===== config.mk =====
export PLATFORM = ihp-sg13g2
export DESIGN_NAME = ram_arbiter
export DESIGN_NICKNAME = d
export VERILOG_FILES = /design/src/rtl/ram_arbiter.sv
export SDC_FILE = /design/constraint.sdc
export NUM_CORES = 1
export LEC_CHECK = 0
export ABC_AREA = 1
export BUFFER_PORTS_ARGS = -buffer_cell sg13g2_buf_4
export CAP_MARGIN = 0
export CORE_MARGIN = 30
export CORE_UTILIZATION = 32
export CTS_BUF_LIST = sg13g2_buf_16
export DETAILED_ROUTE_END_ITERATION = 8
export PLACE_DENSITY = 0.84
export SYNTH_ARGS = -nofsm -noshare
export SYNTH_HDL_FRONTEND = slang
export SYNTH_SLANG_ARGS = --single-unit

===== constraint.sdc =====
create_clock -name CLK -period 1.4 [get_ports CLK]
set_input_delay 0.35 -clock CLK [delete_from_list [all_inputs] [get_ports CLK]]
set_output_delay 0.35 -clock CLK [all_outputs]
set_load 0.005 [all_outputs]

===== src/rtl/ram_arbiter.sv =====
// ram_arbiter: latched-grant arbiter for one single-ported RAM.
// Sources are N instruction fetch ports (served round-robin) and one data port.
// The data port has priority, but a streak limit guarantees that a waiting fetch
// is eventually served. Once granted, an owner keeps the RAM until its access
// completes (ramstate==ACCESS) or until it drops its request (abort).
// Optional feature macro: ARB_PERF_CNT_EN adds the dgrant_cnt, igrant_cnt and
// starve_cnt performance counter outputs.
module ram_arbiter #(
    parameter int CPUS        = 2,
    parameter int MAX_DSTREAK = 4
) (
    input  logic                      CLK,
    input  logic                      RST,
    input  logic [CPUS-1:0]           iREN,
    input  logic [CPUS-1:0][31:0]     iaddr,
    output logic [CPUS-1:0]           iwait,
    output logic [CPUS-1:0][31:0]     iload,
    input  logic                      dREN,
    input  logic                      dWEN,
    input  logic [31:0]               daddr,
    input  logic [31:0]               dstore,
    output logic                      dwait,
    output logic [31:0]               dload,
    output logic                      ramREN,
    output logic                      ramWEN,
    output logic [31:0]               ramaddr,
    output logic [31:0]               ramstore,
    input  logic [31:0]               ramload,
    input  logic [1:0]                ramstate
`ifdef ARB_PERF_CNT_EN
    ,
    output logic [31:0]               dgrant_cnt,
    output logic [31:0]               igrant_cnt,
    output logic [15:0]               starve_cnt
`endif
);

    localparam int OW = (CPUS > 1) ? $clog2(CPUS) : 1;

    localparam logic [1:0]    RS_ACCESS    = 2'd2;
    localparam logic [3:0]    STREAK_MAX_C = 4'(MAX_DSTREAK);
    localparam logic [OW-1:0] LAST_CPU_C   = OW'(CPUS - 1);

    typedef enum logic [1:0] {
        IDLE  = 2'd0,
        GNT_D = 2'd1,
        GNT_I = 2'd2
    } state_t;

    state_t        state_q, state_d;
    logic [OW-1:0] own_q, own_d;
    logic [OW-1:0] rr_ptr_q, rr_ptr_d;
    logic [3:0]    dstreak_q, dstreak_d;

`ifdef ARB_PERF_CNT_EN
    logic [31:0]   dgrant_cnt_q, dgrant_cnt_d;
    logic [31:0]   igrant_cnt_q, igrant_cnt_d;
    logic [15:0]   starve_cnt_q, starve_cnt_d;
`endif

    logic          d_req_s;
    logic          any_i_s;
    logic          ram_access_s;
    logic [OW-1:0] rr_pick_s;
    logic          rr_found_s;
    int            rr_idx_s;

    assign d_req_s      = dREN | dWEN;
    assign any_i_s      = |iREN;
    assign ram_access_s = (ramstate == RS_ACCESS);

    // Round-robin pick: first pending fetch at or after rr_ptr, wrapping modulo CPUS.
    always_comb begin
        rr_pick_s  = rr_ptr_q;
        rr_found_s = 1'b0;
        rr_idx_s   = 0;
        for (int i = 0; i < CPUS; i++) begin
            rr_idx_s = int'(rr_ptr_q) + i;
            if (rr_idx_s >= CPUS) begin
                rr_idx_s = rr_idx_s - CPUS;
            end else begin
                rr_idx_s = rr_idx_s;
            end
            if (!rr_found_s && iREN[rr_idx_s]) begin
                rr_found_s = 1'b1;
                rr_pick_s  = OW'(rr_idx_s);
            end else begin
                rr_found_s = rr_found_s;
            end
        end
    end

    // Next-state logic: arbitration in IDLE, completion/abort in the grant states.
    always_comb begin
        state_d   = state_q;
        own_d     = own_q;
        rr_ptr_d  = rr_ptr_q;
        dstreak_d = dstreak_q;
`ifdef ARB_PERF_CNT_EN
        dgrant_cnt_d = dgrant_cnt_q;
        igrant_cnt_d = igrant_cnt_q;
        starve_cnt_d = starve_cnt_q;
`endif
        case (state_q)
            IDLE: begin
                if (d_req_s) begin
                    if (any_i_s && (dstreak_q == STREAK_MAX_C)) begin
                        // Data has had its quota while a fetch waited: serve the fetch.
                        state_d = GNT_I;
                        own_d   = rr_pick_s;
`ifdef ARB_PERF_CNT_EN
                        starve_cnt_d = starve_cnt_q + 16'd1;
`endif
                    end else begin
                        state_d = GNT_D;
                    end
                end else if (any_i_s) begin
                    state_d = GNT_I;
                    own_d   = rr_pick_s;
                end else begin
                    state_d = IDLE;
                end
            end
            GNT_D: begin
                if (!d_req_s) begin
                    state_d = IDLE;
                end else if (ram_access_s) begin
                    state_d = IDLE;
                    if (any_i_s) begin
                        if (dstreak_q < STREAK_MAX_C) begin
                            dstreak_d = dstreak_q + 4'd1;
                        end else begin
                            dstreak_d = dstreak_q;
                        end
                    end else begin
                        dstreak_d = 4'd0;
                    end
`ifdef ARB_PERF_CNT_EN
                    dgrant_cnt_d = dgrant_cnt_q + 32'd1;
`endif
                end else begin
                    state_d = GNT_D;
                end
            end
            GNT_I: begin
                if (!iREN[own_q]) begin
                    state_d = IDLE;
                end else if (ram_access_s) begin
                    state_d   = IDLE;
                    dstreak_d = 4'd0;
                    if (own_q == LAST_CPU_C) begin
                        rr_ptr_d = '0;
                    end else begin
                        rr_ptr_d = own_q + OW'(1);
                    end
`ifdef ARB_PERF_CNT_EN
                    igrant_cnt_d = igrant_cnt_q + 32'd1;
`endif
                end else begin
                    state_d = GNT_I;
                end
            end
            default: begin
                state_d = IDLE;
            end
        endcase
    end

    // State and counter registers with synchronous reset.
    always_ff @(posedge CLK) begin
        if (RST) begin
            state_q   <= IDLE;
            own_q     <= '0;
            rr_ptr_q  <= '0;
            dstreak_q <= 4'd0;
`ifdef ARB_PERF_CNT_EN
            dgrant_cnt_q <= 32'd0;
            igrant_cnt_q <= 32'd0;
            starve_cnt_q <= 16'd0;
`endif
        end else begin
            state_q   <= state_d;
            own_q     <= own_d;
            rr_ptr_q  <= rr_ptr_d;
            dstreak_q <= dstreak_d;
`ifdef ARB_PERF_CNT_EN
            dgrant_cnt_q <= dgrant_cnt_d;
            igrant_cnt_q <= igrant_cnt_d;
            starve_cnt_q <= starve_cnt_d;
`endif
        end
    end

`ifdef ARB_PERF_CNT_EN
    assign dgrant_cnt = dgrant_cnt_q;
    assign igrant_cnt = igrant_cnt_q;
    assign starve_cnt = starve_cnt_q;
`endif

    // Output steering: only the current owner sees the RAM; enables follow the
    // live request so an abort releases the RAM within the same cycle.
    always_comb begin
        iwait    = '1;
        iload    = '0;
        dwait    = 1'b1;
        dload    = 32'd0;
        ramREN   = 1'b0;
        ramWEN   = 1'b0;
        ramaddr  = 32'd0;
        ramstore = 32'd0;
        case (state_q)
            GNT_D: begin
                ramaddr  = daddr;
                ramstore = dstore;
                ramWEN   = dWEN;
                ramREN   = dREN & ~dWEN;
                dwait    = ~ram_access_s;
                if (ram_access_s) begin
                    dload = ramload;
                end else begin
                    dload = 32'd0;
                end
            end
            GNT_I: begin
                ramaddr       = iaddr[own_q];
                ramREN        = iREN[own_q];
                iwait[own_q]  = ~ram_access_s;
                if (ram_access_s) begin
                    iload[own_q] = ramload;
                end else begin
                    iload[own_q] = 32'd0;
                end
            end
            IDLE: begin
                ramREN = 1'b0;
            end
            default: begin
                ramREN = 1'b0;
            end
        endcase
    end

endmodule


==> results.yml, run 1 <==
cts:
  clockRootBuffer: "buf_16"
  numCtsBuffers: 3
  cts_sinks: 8
  tritoncts: "built"
  clk_pin_slew_ns: 0.02
  postCtsHoldBufs: 0
  insertion_delay_ns: 0.12
  cts.path.max_buffers: 2
  htreeDepth: 1
global_routing:
  grt_overflow_total: 0
  grt_max_degree: 9
  track_usage: 0.129
  grt_pass1_wl_um: 34600
  antenna_found_initial: 0
  grt_pass1_vias: 3656
place:
  place.gp.congestion: 0.726
  dpl_worst_slack_ns: -0.0199
  dp_hpwl_um: 24500
  port_buffers: 332
pwr:
  power.density_mw_per_mm2: 168
  p_leak_nw: 196
  p_clk_frac: 0.265
  switchingPower_w: 0.000356
  irDropWorstVdd_mv: 6.87
  swShare: 0.245
  pwr-share-comb: 0.510
  intPower_w: 0.00110
  total_power_w: 0.00146
  seqPwrFrac: 0.224
cells_and_area:
  final_cell_mix: "buf_4, nand2_1, nor2_1"
  nNetsFinal: 926
  areaGrowthSynthToFinish_pct: 163
  fill_cells: 367
  layout-drive-gt1-share: 0.507
  antennaDiodeCount: 0
  final_core_util: 0.874
  final_common_cell: "buf_4"
outcome:
  outcome: "complete, no violations"
setup_path:
  start_kind: "input port"
  critPathMaxStageDelay_ns: 0.13
  cpMostUsedCell: "buf_4"
  cp_data_required_time_ns: 1.05
  cp_max_fo: 7
  crit_slowest_cell: "nor2b_2"
  critical_path_arrival_ns: 1.03
  cp-end-kind: "output port"
  critical_path_class: "input port to output port"
  cp_cell_sequence: "buf_4 -> nor2b_2 -> nand2_1 -> buf_4 -> buf_2 -> nor2_1 -> buf_4"
synth:
  yosysWarnings: 1
  synth-seq-cells: 8
  syn_avg_cell_area_um2: 8.37
  synth_cell_types: 18
  seq_area_frac_synth: 0.119
  netlist_instances: 393
  netlist_area_mm2: 0.00329
die:
  ios: 333
  tap_cells: 0
  start_util: 0.332
  die_w_um: 161
  fp.dieH_um: 161
  core_area_mm2: 0.00991
  die_area_mm2: 0.0260
  num_rows: 26
sta:
  period_share: 0.987
  relSlewSlack: 0.915
  fin_tns_setup_ns: 0
  hold_ws_ns: 0.309
  drv_fanout: 0
  worst-slew-pin-transition_ns: 0.213
  finalMaxSlewViolations: 0
  period_needed_ns: 1.38
  setup_viol: 0
  skew_ns: 0.000287
  layout_setup_ws_ns: 0.0180
  hold_viol: 0
  rsz0062_at_grt: "true"
  max_freq_mhz: 724
detailed_routing:
  initialDrtViolationCount: 258
  drtPass1Iterations: 5
  post_drt_wl_per_cell_um: 34.7
  drt_wl_total_um: 26200
  route.vias.total: 3800
  drc_errors: 0
  viasPerCell: 5.03
  ant_nets: 0
hold_path:
  hp-class: "flip-flop to flip-flop"
flow_run:
  drv_cap: 0
==> synth_stat cells <==
| cell | count | area, µm² |
|---|---|---|
| a22oi_1 | 1 | 10.8 |
| nand4_1 | 1 | 10.9 |
| a21oi_1 | 8 | 72.6 |
| nor2b_1 | 33 | 299 |
| nor3_2 | 2 | 32.7 |
| nand3_1 | 38 | 345 |
| tiehi | 1 | 7.26 |
| nor2_1 | 106 | 769 |
| buf_2 | 1 | 9.07 |
| or2_1 | 1 | 9.07 |
| buf_1 | 21 | 152 |
| dfrbpq_1 | 8 | 392 |
| inv_2 | 1 | 7.26 |
| nand2_2 | 1 | 10.9 |
| nor3_1 | 3 | 27.2 |
| o21ai_1 | 5 | 45.4 |
| inv_1 | 48 | 261 |
| nand2_1 | 114 | 827 |
==> metal layers <==
layer / global-route usage / share of wire / routed length [µm]
Metal2: 0.268 / 0.42 / 11100
Metal3: 0.244 / 0.54 / 14200
Metal4: 0.00672 / 0.037 / 964
Metal5: 0 / 0 / 0
==> through the flow <==
step	cells	instance area (µm²)
after detailed placement	751	8420
final	756	8650
after floorplan	400	3340
after global routing	756	8650
after CTS	755	8580
after global placement	751	8420
==> repair_timing <==
action,CTS,global route
endpoints found under the setup margin,56,59
resized for setup,10,16
setup buffers,1,1
pin swaps,0,1
==> kinds of logic after synthesis <==
| logic type | count (synthesis) | synth area share |
|---|---|---|
| AO/OA/AOI/OAI | 14 | 0.0392 |
| buffers and inverters | 71 | 0.131 |
| other | 1 | 0.00221 |
| flip-flops | 8 | 0.119 |
| AND/OR/NAND/NOR | 299 | 0.709 |
==> registers in the layout (all words and copies together), names as in the netlist <==
register	cells
own_q	1
state_q	2
dstreak_q	4
rr_ptr_q	1
==> power groups by stage <==
stage / logic (W) / registers (W) / clock network (W)
finish: 0.000744 / 0.000327 / 0.000387
global route: 0.000793 / 0.000327 / 0.000398
CTS: 0.000732 / 0.000326 / 0.000392
detailed placement: 0.000725 / 0.000328 / 0
global placement: 0.000712 / 0.000328 / 0
floorplan: 0.000183 / 0.000329 / 0
==> worst paths after layout <==
kind                                   start           end  slack, ns  depth (start not counted)
worst max-delay path             ramstate[1]     iload[52]       0.02                          7
worst min-delay path            dstreak_q[3]  dstreak_q[3]       0.31                          2
worst max register to register    state_q[1]  dstreak_q[0]       0.18                         11
worst min register to register  dstreak_q[3]  dstreak_q[3]       0.31                          2
==> cell type report <==
type,instances,area (µm²),area share
Clock buffer,3,136,0.0157
Inverter,49,272,0.0314
Timing Repair Buffer,375,5300,0.612
Sequential cell,8,392,0.0453
Multi-Input combinational cell,313,2500,0.288
Tie cell,8,58.1,0.00671
==> critical path, delay by kind of cell <==
family / cells / cell delay (ns)
buf+inv: 4 / 0.38
simple gates: 3 / 0.30
Power figures use the tool's default switching activity.
==> inputs of run 2 (changes only) <==
Settings changed: CORE_UTILIZATION 32 to 29, PLACE_DENSITY 0.84 to 0.8.
Clock period 1.4 ns to 1.2 ns, I/O delays scaled along.
==> results.yml, run 2 (synthesis results as in run 1) <==
die:
  tap_cells: 0
  num_rows: 28
  core_area_mm2: 0.0112
  start_util: 0.293
  ios: 333
  die_w_um: 167
  fp.dieH_um: 167
  die_area_mm2: 0.0277
sta:
  setup_viol: 170
  layout_setup_ws_ns: -0.234
  finalMaxSlewViolations: 0
  rsz0062_at_grt: "true"
  relSlewSlack: 0.912
  skew_ns: 0.00235
  max_freq_mhz: 697
  period_share: 1.19
  drv_fanout: 0
  period_needed_ns: 1.43
  worst-slew-pin-transition_ns: 0.220
  hold_viol: 0
cts:
  clk_pin_slew_ns: 0.02
  tritoncts: "built"
  numCtsBuffers: 3
  cts_sinks: 8
  insertion_delay_ns: 0.12
  postCtsHoldBufs: 0
  cts.path.max_buffers: 2
  htreeDepth: 1
  clockRootBuffer: "buf_16"
cells_and_area:
  final_cell_mix: "buf_4, nor2_2, nand2_2"
  antennaDiodeCount: 0
  areaGrowthSynthToFinish_pct: 230
  fill_cells: 144
  top_register: "dstreak_q"
  largest_register_ffs: 4
  nNetsFinal: 967
  layout-drive-gt1-share: 0.743
  reg_top3: "dstreak_q (4), state_q (2)"
  final_common_cell: "buf_4"
pwr:
  total_power_w: 0.00205
  power.density_mw_per_mm2: 189
  irDropWorstVdd_mv: 4.03
  p_leak_nw: 235
setup_path:
  cp.buffers_inverters: 5
  crit_slowest_cell: "dfrbpq_2"
  critical_path_arrival_ns: 1.13
  critical_path_class: "flip-flop to output port"
  cp-end-kind: "output port"
  critPathMaxStageDelay_ns: 0.21
  r2r_cells: 11
  worst-path-stages: 8
  critPathTopFamily: "buffers and inverters"
  cp_data_required_time_ns: 0.90
  cp_cell_sequence: "inv_2 -> nor3_2 -> buf_2 -> buf_8 -> buf_8 -> nand2_2 -> nand3_1 -> buf_4"
  cp_max_fo: 5
  start_kind: "flip-flop"
  cpMostUsedCell: "buf_8"
outcome:
  violations: "setup timing"
  outcome: "finished with violations"
detailed_routing:
  drc_errors: 0
  drt_wl_total_um: 36000
  post_drt_wl_per_cell_um: 45.2
  ant_nets: 0
  drtPass1Iterations: 4
  initialDrtViolationCount: 543
  viasPerCell: 6.19
  route.vias.total: 4931
place:
  port_buffers: 332
  dpl_worst_slack_ns: -0.145
  place.gp.congestion: 0.713
  dp_hpwl_um: 24400
hold_path:
  hp-class: "input port to flip-flop"
  whs_path_depth: 2
global_routing:
  grt_max_degree: 9
  antenna_found_initial: 0
  grt_pass1_vias: 4245
  track_usage: 0.142
  grt_pass1_wl_um: 41300
  grt_overflow_total: 0
flow_run:
  drv_cap: 0
==> run 2: worst paths after layout <==
path	to	slack, ns	from
worst max-delay path	ramaddr[14]	-0.23	own_q
worst min-delay path	dstreak_q[3]	0.33	RST
worst max register to register	dstreak_q[1]	-0.21	state_q[0]
worst min register to register	dstreak_q[3]	0.36	dstreak_q[3]
==> run 2: area by class of cell <==
cell class                 count  area [µm²]  area share
clock buffer                   3         136      0.0125
timing repair buffer         416        6830       0.630
inverter                      49         281      0.0259
tie                            8        58.1     0.00535
multi-input combinational    313        3150       0.290
sequential                     8         397      0.0366
==> run 2: timing repair <==
action,CTS,global route
setup endpoints to repair,164,169
pin swaps,29,11
setup buffers,24,10
gates resized for setup,249,63
==> run 2: stage by stage <==
step                instances  utilization  area, µm²  setup TNS, ns  hold WS (ns)
finish                    797        0.967      10900         -24.25         0.331
global route              797        0.967      10900         -30.23         0.326
global placement          763        0.765       8590          -6.42         0.295
detailed placement        763        0.765       8590         -10.92         0.295
floorplan                 400            -       3340              0         0.270
CTS                       790        0.924      10400          -9.75         0.298
==> run 2: per-layer routing <==
| layer | vias to the layer above | GRT usage | wire length, µm |
|---|---|---|---|
| Metal1 | 1987 | - | - |
| Metal2 | 2443 | 0.331 | 15500 |
| Metal3 | 495 | 0.239 | 16400 |
| Metal4 | 6 | 0.00876 | 4010 |
| Metal5 | - | 0 | 25 |
==> run 2: where the power goes <==
| part | switching, W | internal [W] |
|---|---|---|
| clock network | 0.000108 | 0.000363 |
| logic | 0.000490 | 0.000707 |
| registers | 0.00000816 | 0.000377 |
==> inputs of run 3 (changes only) <==
Settings changed: SKIP_LAST_GASP set to 1.
==> results.yml, run 3 <==
synth:
  synth_cell_types: 18
  netlist_instances: 393
  yosysWarnings: 1
  yosys-top-cells-area: "nand2_1, nor2_1, dfrbpq_1, nand3_1, nor2b_1"
  netlist_area_mm2: 0.00329
  yosys-top-cells-count: "nand2_1, nor2_1, inv_1, nand3_1, nor2b_1"
  synth_ff_type: "dfrbpq_1"
  seq_area_frac_synth: 0.119
  synth_top_area_frac: 0.252
  synth_most_common_cell: "nand2_1"
  synth.largest_area_cell: "nand2_1"
  synth-seq-cells: 8
  syn_avg_cell_area_um2: 8.37
outcome:
  stop_error: "[ERROR DPL-0033] detailed placement checks failed during check placement."
  outcome: "stopped before the end"
  lastStage: "global routing (5_1_grt)"
place:
  dp_hpwl_um: 24400
  place.gp.congestion: 0.713
  port_buffers: 332
  placed_area_mm2: 0.00859
  dpl_worst_slack_ns: -0.145
cts:
  numCtsBuffers: 3
  htreeDepth: 1
  cts_sinks: 8
  cts.path.max_buffers: 2
  clockRootBuffer: "buf_16"
sta:
  worst_endpoint: "iload[39]"
  endpoint_type: "output port"
die:
  num_rows: 28
  fp.dieH_um: 167
  ios: 333
  die_w_um: 167
  start_util: 0.293
global_routing:
  antenna_found_initial: 0
  grt_max_degree: 9
## run 3: cell counts after synthesis
No cell type changed its count.
## run 3: metrics by stage
stage	cells	setup TNS, ns
4_1_cts	790	-9.96
3_3_place_gp	763	-6.42
3_5_place_dp	763	-10.92
2_1_floorplan	400	0
## run 3: cells by family after synthesis
family | Yosys count | share of synthesized area
AO/OA/AOI/OAI | 14 | 0.0392
buffers and inverters | 71 | 0.131
flip-flops | 8 | 0.119
other | 1 | 0.00221
AND/OR/NAND/NOR | 299 | 0.709
## run 3: repair_timing
action	CTS
hold buffers	0
setup buffers	24
pin swaps	22
endpoints found under the setup margin	164
resized for setup	234
==> inputs of run 4 (changes only) <==
Settings changed: CORE_UTILIZATION 29 to 32, CTS_BUF_LIST sg13g2_buf_16 to not set, PLACE_DENSITY 0.8 to not set, PLACE_DENSITY_LB_ADDON set to 0.15.
Clock period 1.2 ns to 1.6 ns, I/O delays scaled along.
==> results.yml, run 4 (synthesis results as in run 1) <==
sta:
  drv_fanout: 0
  hold_ws_ns: 0.306
  skew_ns: 0.00271
  period_needed_ns: 1.54
  worst-slew-pin-transition_ns: 0.185
  period_share: 0.965
  hold_viol: 0
  rsz0062_at_grt: "true"
  relSlewSlack: 0.926
  setup_viol: 0
  finalMaxSlewViolations: 0
  max_freq_mhz: 648
  layout_setup_ws_ns: 0.0566
pwr:
  irDropWorstVdd_mv: 2.04
  pwr-share-comb: 0.617
  p_leak_nw: 202
  p_clk_frac: 0.108
  intPower_w: 0.000749
  total_power_w: 0.00105
  seqPwrFrac: 0.275
  switchingPower_w: 0.000296
  swShare: 0.284
  power.density_mw_per_mm2: 123
setup_path:
  critPathMaxStageDelay_ns: 0.14
  critPathTopFamily: "buffers and inverters"
  crit_slowest_cell: "buf_1"
  critical_path_class: "input port to output port"
  cp_data_required_time_ns: 1.20
  cp_cell_sequence: "buf_4 -> nor2b_2 -> nand2_1 -> buf_4 -> buf_1 -> nor2_1 -> buf_4"
  cpMostUsedCell: "buf_4"
  start_kind: "input port"
  r2r_cells: 12
  cp.buffers_inverters: 4
  critical_path_arrival_ns: 1.14
  rrSetupSlack_ns: 0.20
  r2r_end: "dstreak_q[0]"
  cp-end-kind: "output port"
  cp_max_fo: 8
  r2r_start: "state_q[1]"
global_routing:
  grt_pass1_vias: 3720
  track_usage: 0.133
  grt_overflow_total: 0
  grt_max_degree: 9
  antenna_found_initial: 0
  grt_pass1_wl_um: 35900
die:
  fp.dieH_um: 161
  start_util: 0.332
  num_rows: 26
  tap_cells: 0
  die_w_um: 161
  core_area_mm2: 0.00991
  die_area_mm2: 0.0260
  ios: 333
place:
  dp_cells: 750
  dpl_worst_slack_ns: 0.00644
  place.gp.congestion: 0.695
  port_buffers: 332
  dp_hpwl_um: 25400
cells_and_area:
  nNetsFinal: 924
  reg_top3: "dstreak_q (4), state_q (2)"
  antennaDiodeCount: 0
  final_common_cell: "buf_4"
  layout-drive-gt1-share: 0.487
  areaGrowthSynthToFinish_pct: 158
  largest_register_ffs: 4
  final_cells: 754
  final_cell_mix: "buf_4, nand2_1, nor2_1"
  top_register: "dstreak_q"
hold_path:
  hold_path_end: "dstreak_q[3]"
  hp-class: "flip-flop to flip-flop"
  whs_path_depth: 2
  min_from: "dstreak_q[3]"
detailed_routing:
  viasPerCell: 5.23
  drtPass1Iterations: 4
  post_drt_wl_per_cell_um: 35.9
  wl_metal2_um: 13500
  wl_metal3_um: 12200
  initialDrtViolationCount: 326
  drt_wl_total_um: 27000
  drc_errors: 0
  dr_wl_metal4_um: 1380
  ant_nets: 0
  route.vias.total: 3941
  maxUsedRoutingLayer: "Metal4"
cts:
  clockRootBuffer: "buf_4"
  cts_sinks: 8
  numCtsBuffers: 3
  insertion_delay_ns: 0.16
  tritoncts: "built"
  cts.path.max_buffers: 2
  clk_pin_slew_ns: 0.03
  postCtsHoldBufs: 0
  htreeDepth: 1
flow_run:
  drv_cap: 0
outcome:
  outcome: "complete, no violations"
[run 4: power by group through the flow]
stage | clock network, W | registers [W] | logic, W
5_1_grt | 0.000125 | 0.000288 | 0.000684
2_1_floorplan | 0 | 0.000288 | 0.000160
3_3_place_gp | 0 | 0.000288 | 0.000613
3_5_place_dp | 0 | 0.000289 | 0.000632
6_report | 0.000113 | 0.000287 | 0.000645
4_1_cts | 0.000117 | 0.000287 | 0.000638
[run 4: metrics by stage]
step,utilization,TNS [ns],instance area [µm²]
4_1_cts,0.854,0,8460
3_3_place_gp,0.848,0,8400
2_1_floorplan,-,0,3340
3_5_place_dp,0.848,0,8400
6_report,0.857,0,8490
5_1_grt,0.857,-0.0836,8490
[run 4: cell type report]
cell class | instances | area (µm²)
timing repair buffer | 373 | 5250
tie | 8 | 58.1
sequential | 8 | 394
clock buffer | 3 | 43.5
fill | 391 | 1420
multi-input combinational | 313 | 2470
inverter | 49 | 270
[run 4: routing by layer]
metal   global-route usage  up-vias
Metal4             0.00586        0
Metal5                   0        -
Metal1                   -     1896
Metal2               0.332     1874
Metal3               0.210      171
[run 4: worst reg2reg max path, delay by kind of cell (launching register included)]
family | cells | stage delay [ns]
DFF | 1 | 0.21
buffers and inverters | 4 | 0.41
and+or+nand+nor | 8 | 0.65
[run 4: timing repair]
item                                    4_1_cts  5_1_grt
resized for setup                             4       12
setup buffers                                 1        0
pin swaps                                     1        1
endpoints found under the setup margin       80       83
[run 4: how the worst max path moves through the flow]
stage | slack, ns | from | cells after the start | end
after floorplan | 0.24 | ramstate[1] | 4 | dload[22]
after global placement | 0.06 | state_q[0] | 7 | ramaddr[4]
after detailed placement | 0.006 | ramstate[1] | 7 | iload[0]
after CTS | 0.003 | state_q[1] | 7 | ramaddr[31]
after global routing | -0.03 | state_q[0] | 7 | ramaddr[3]
final | 0.06 | ramstate[1] | 7 | iload[0]
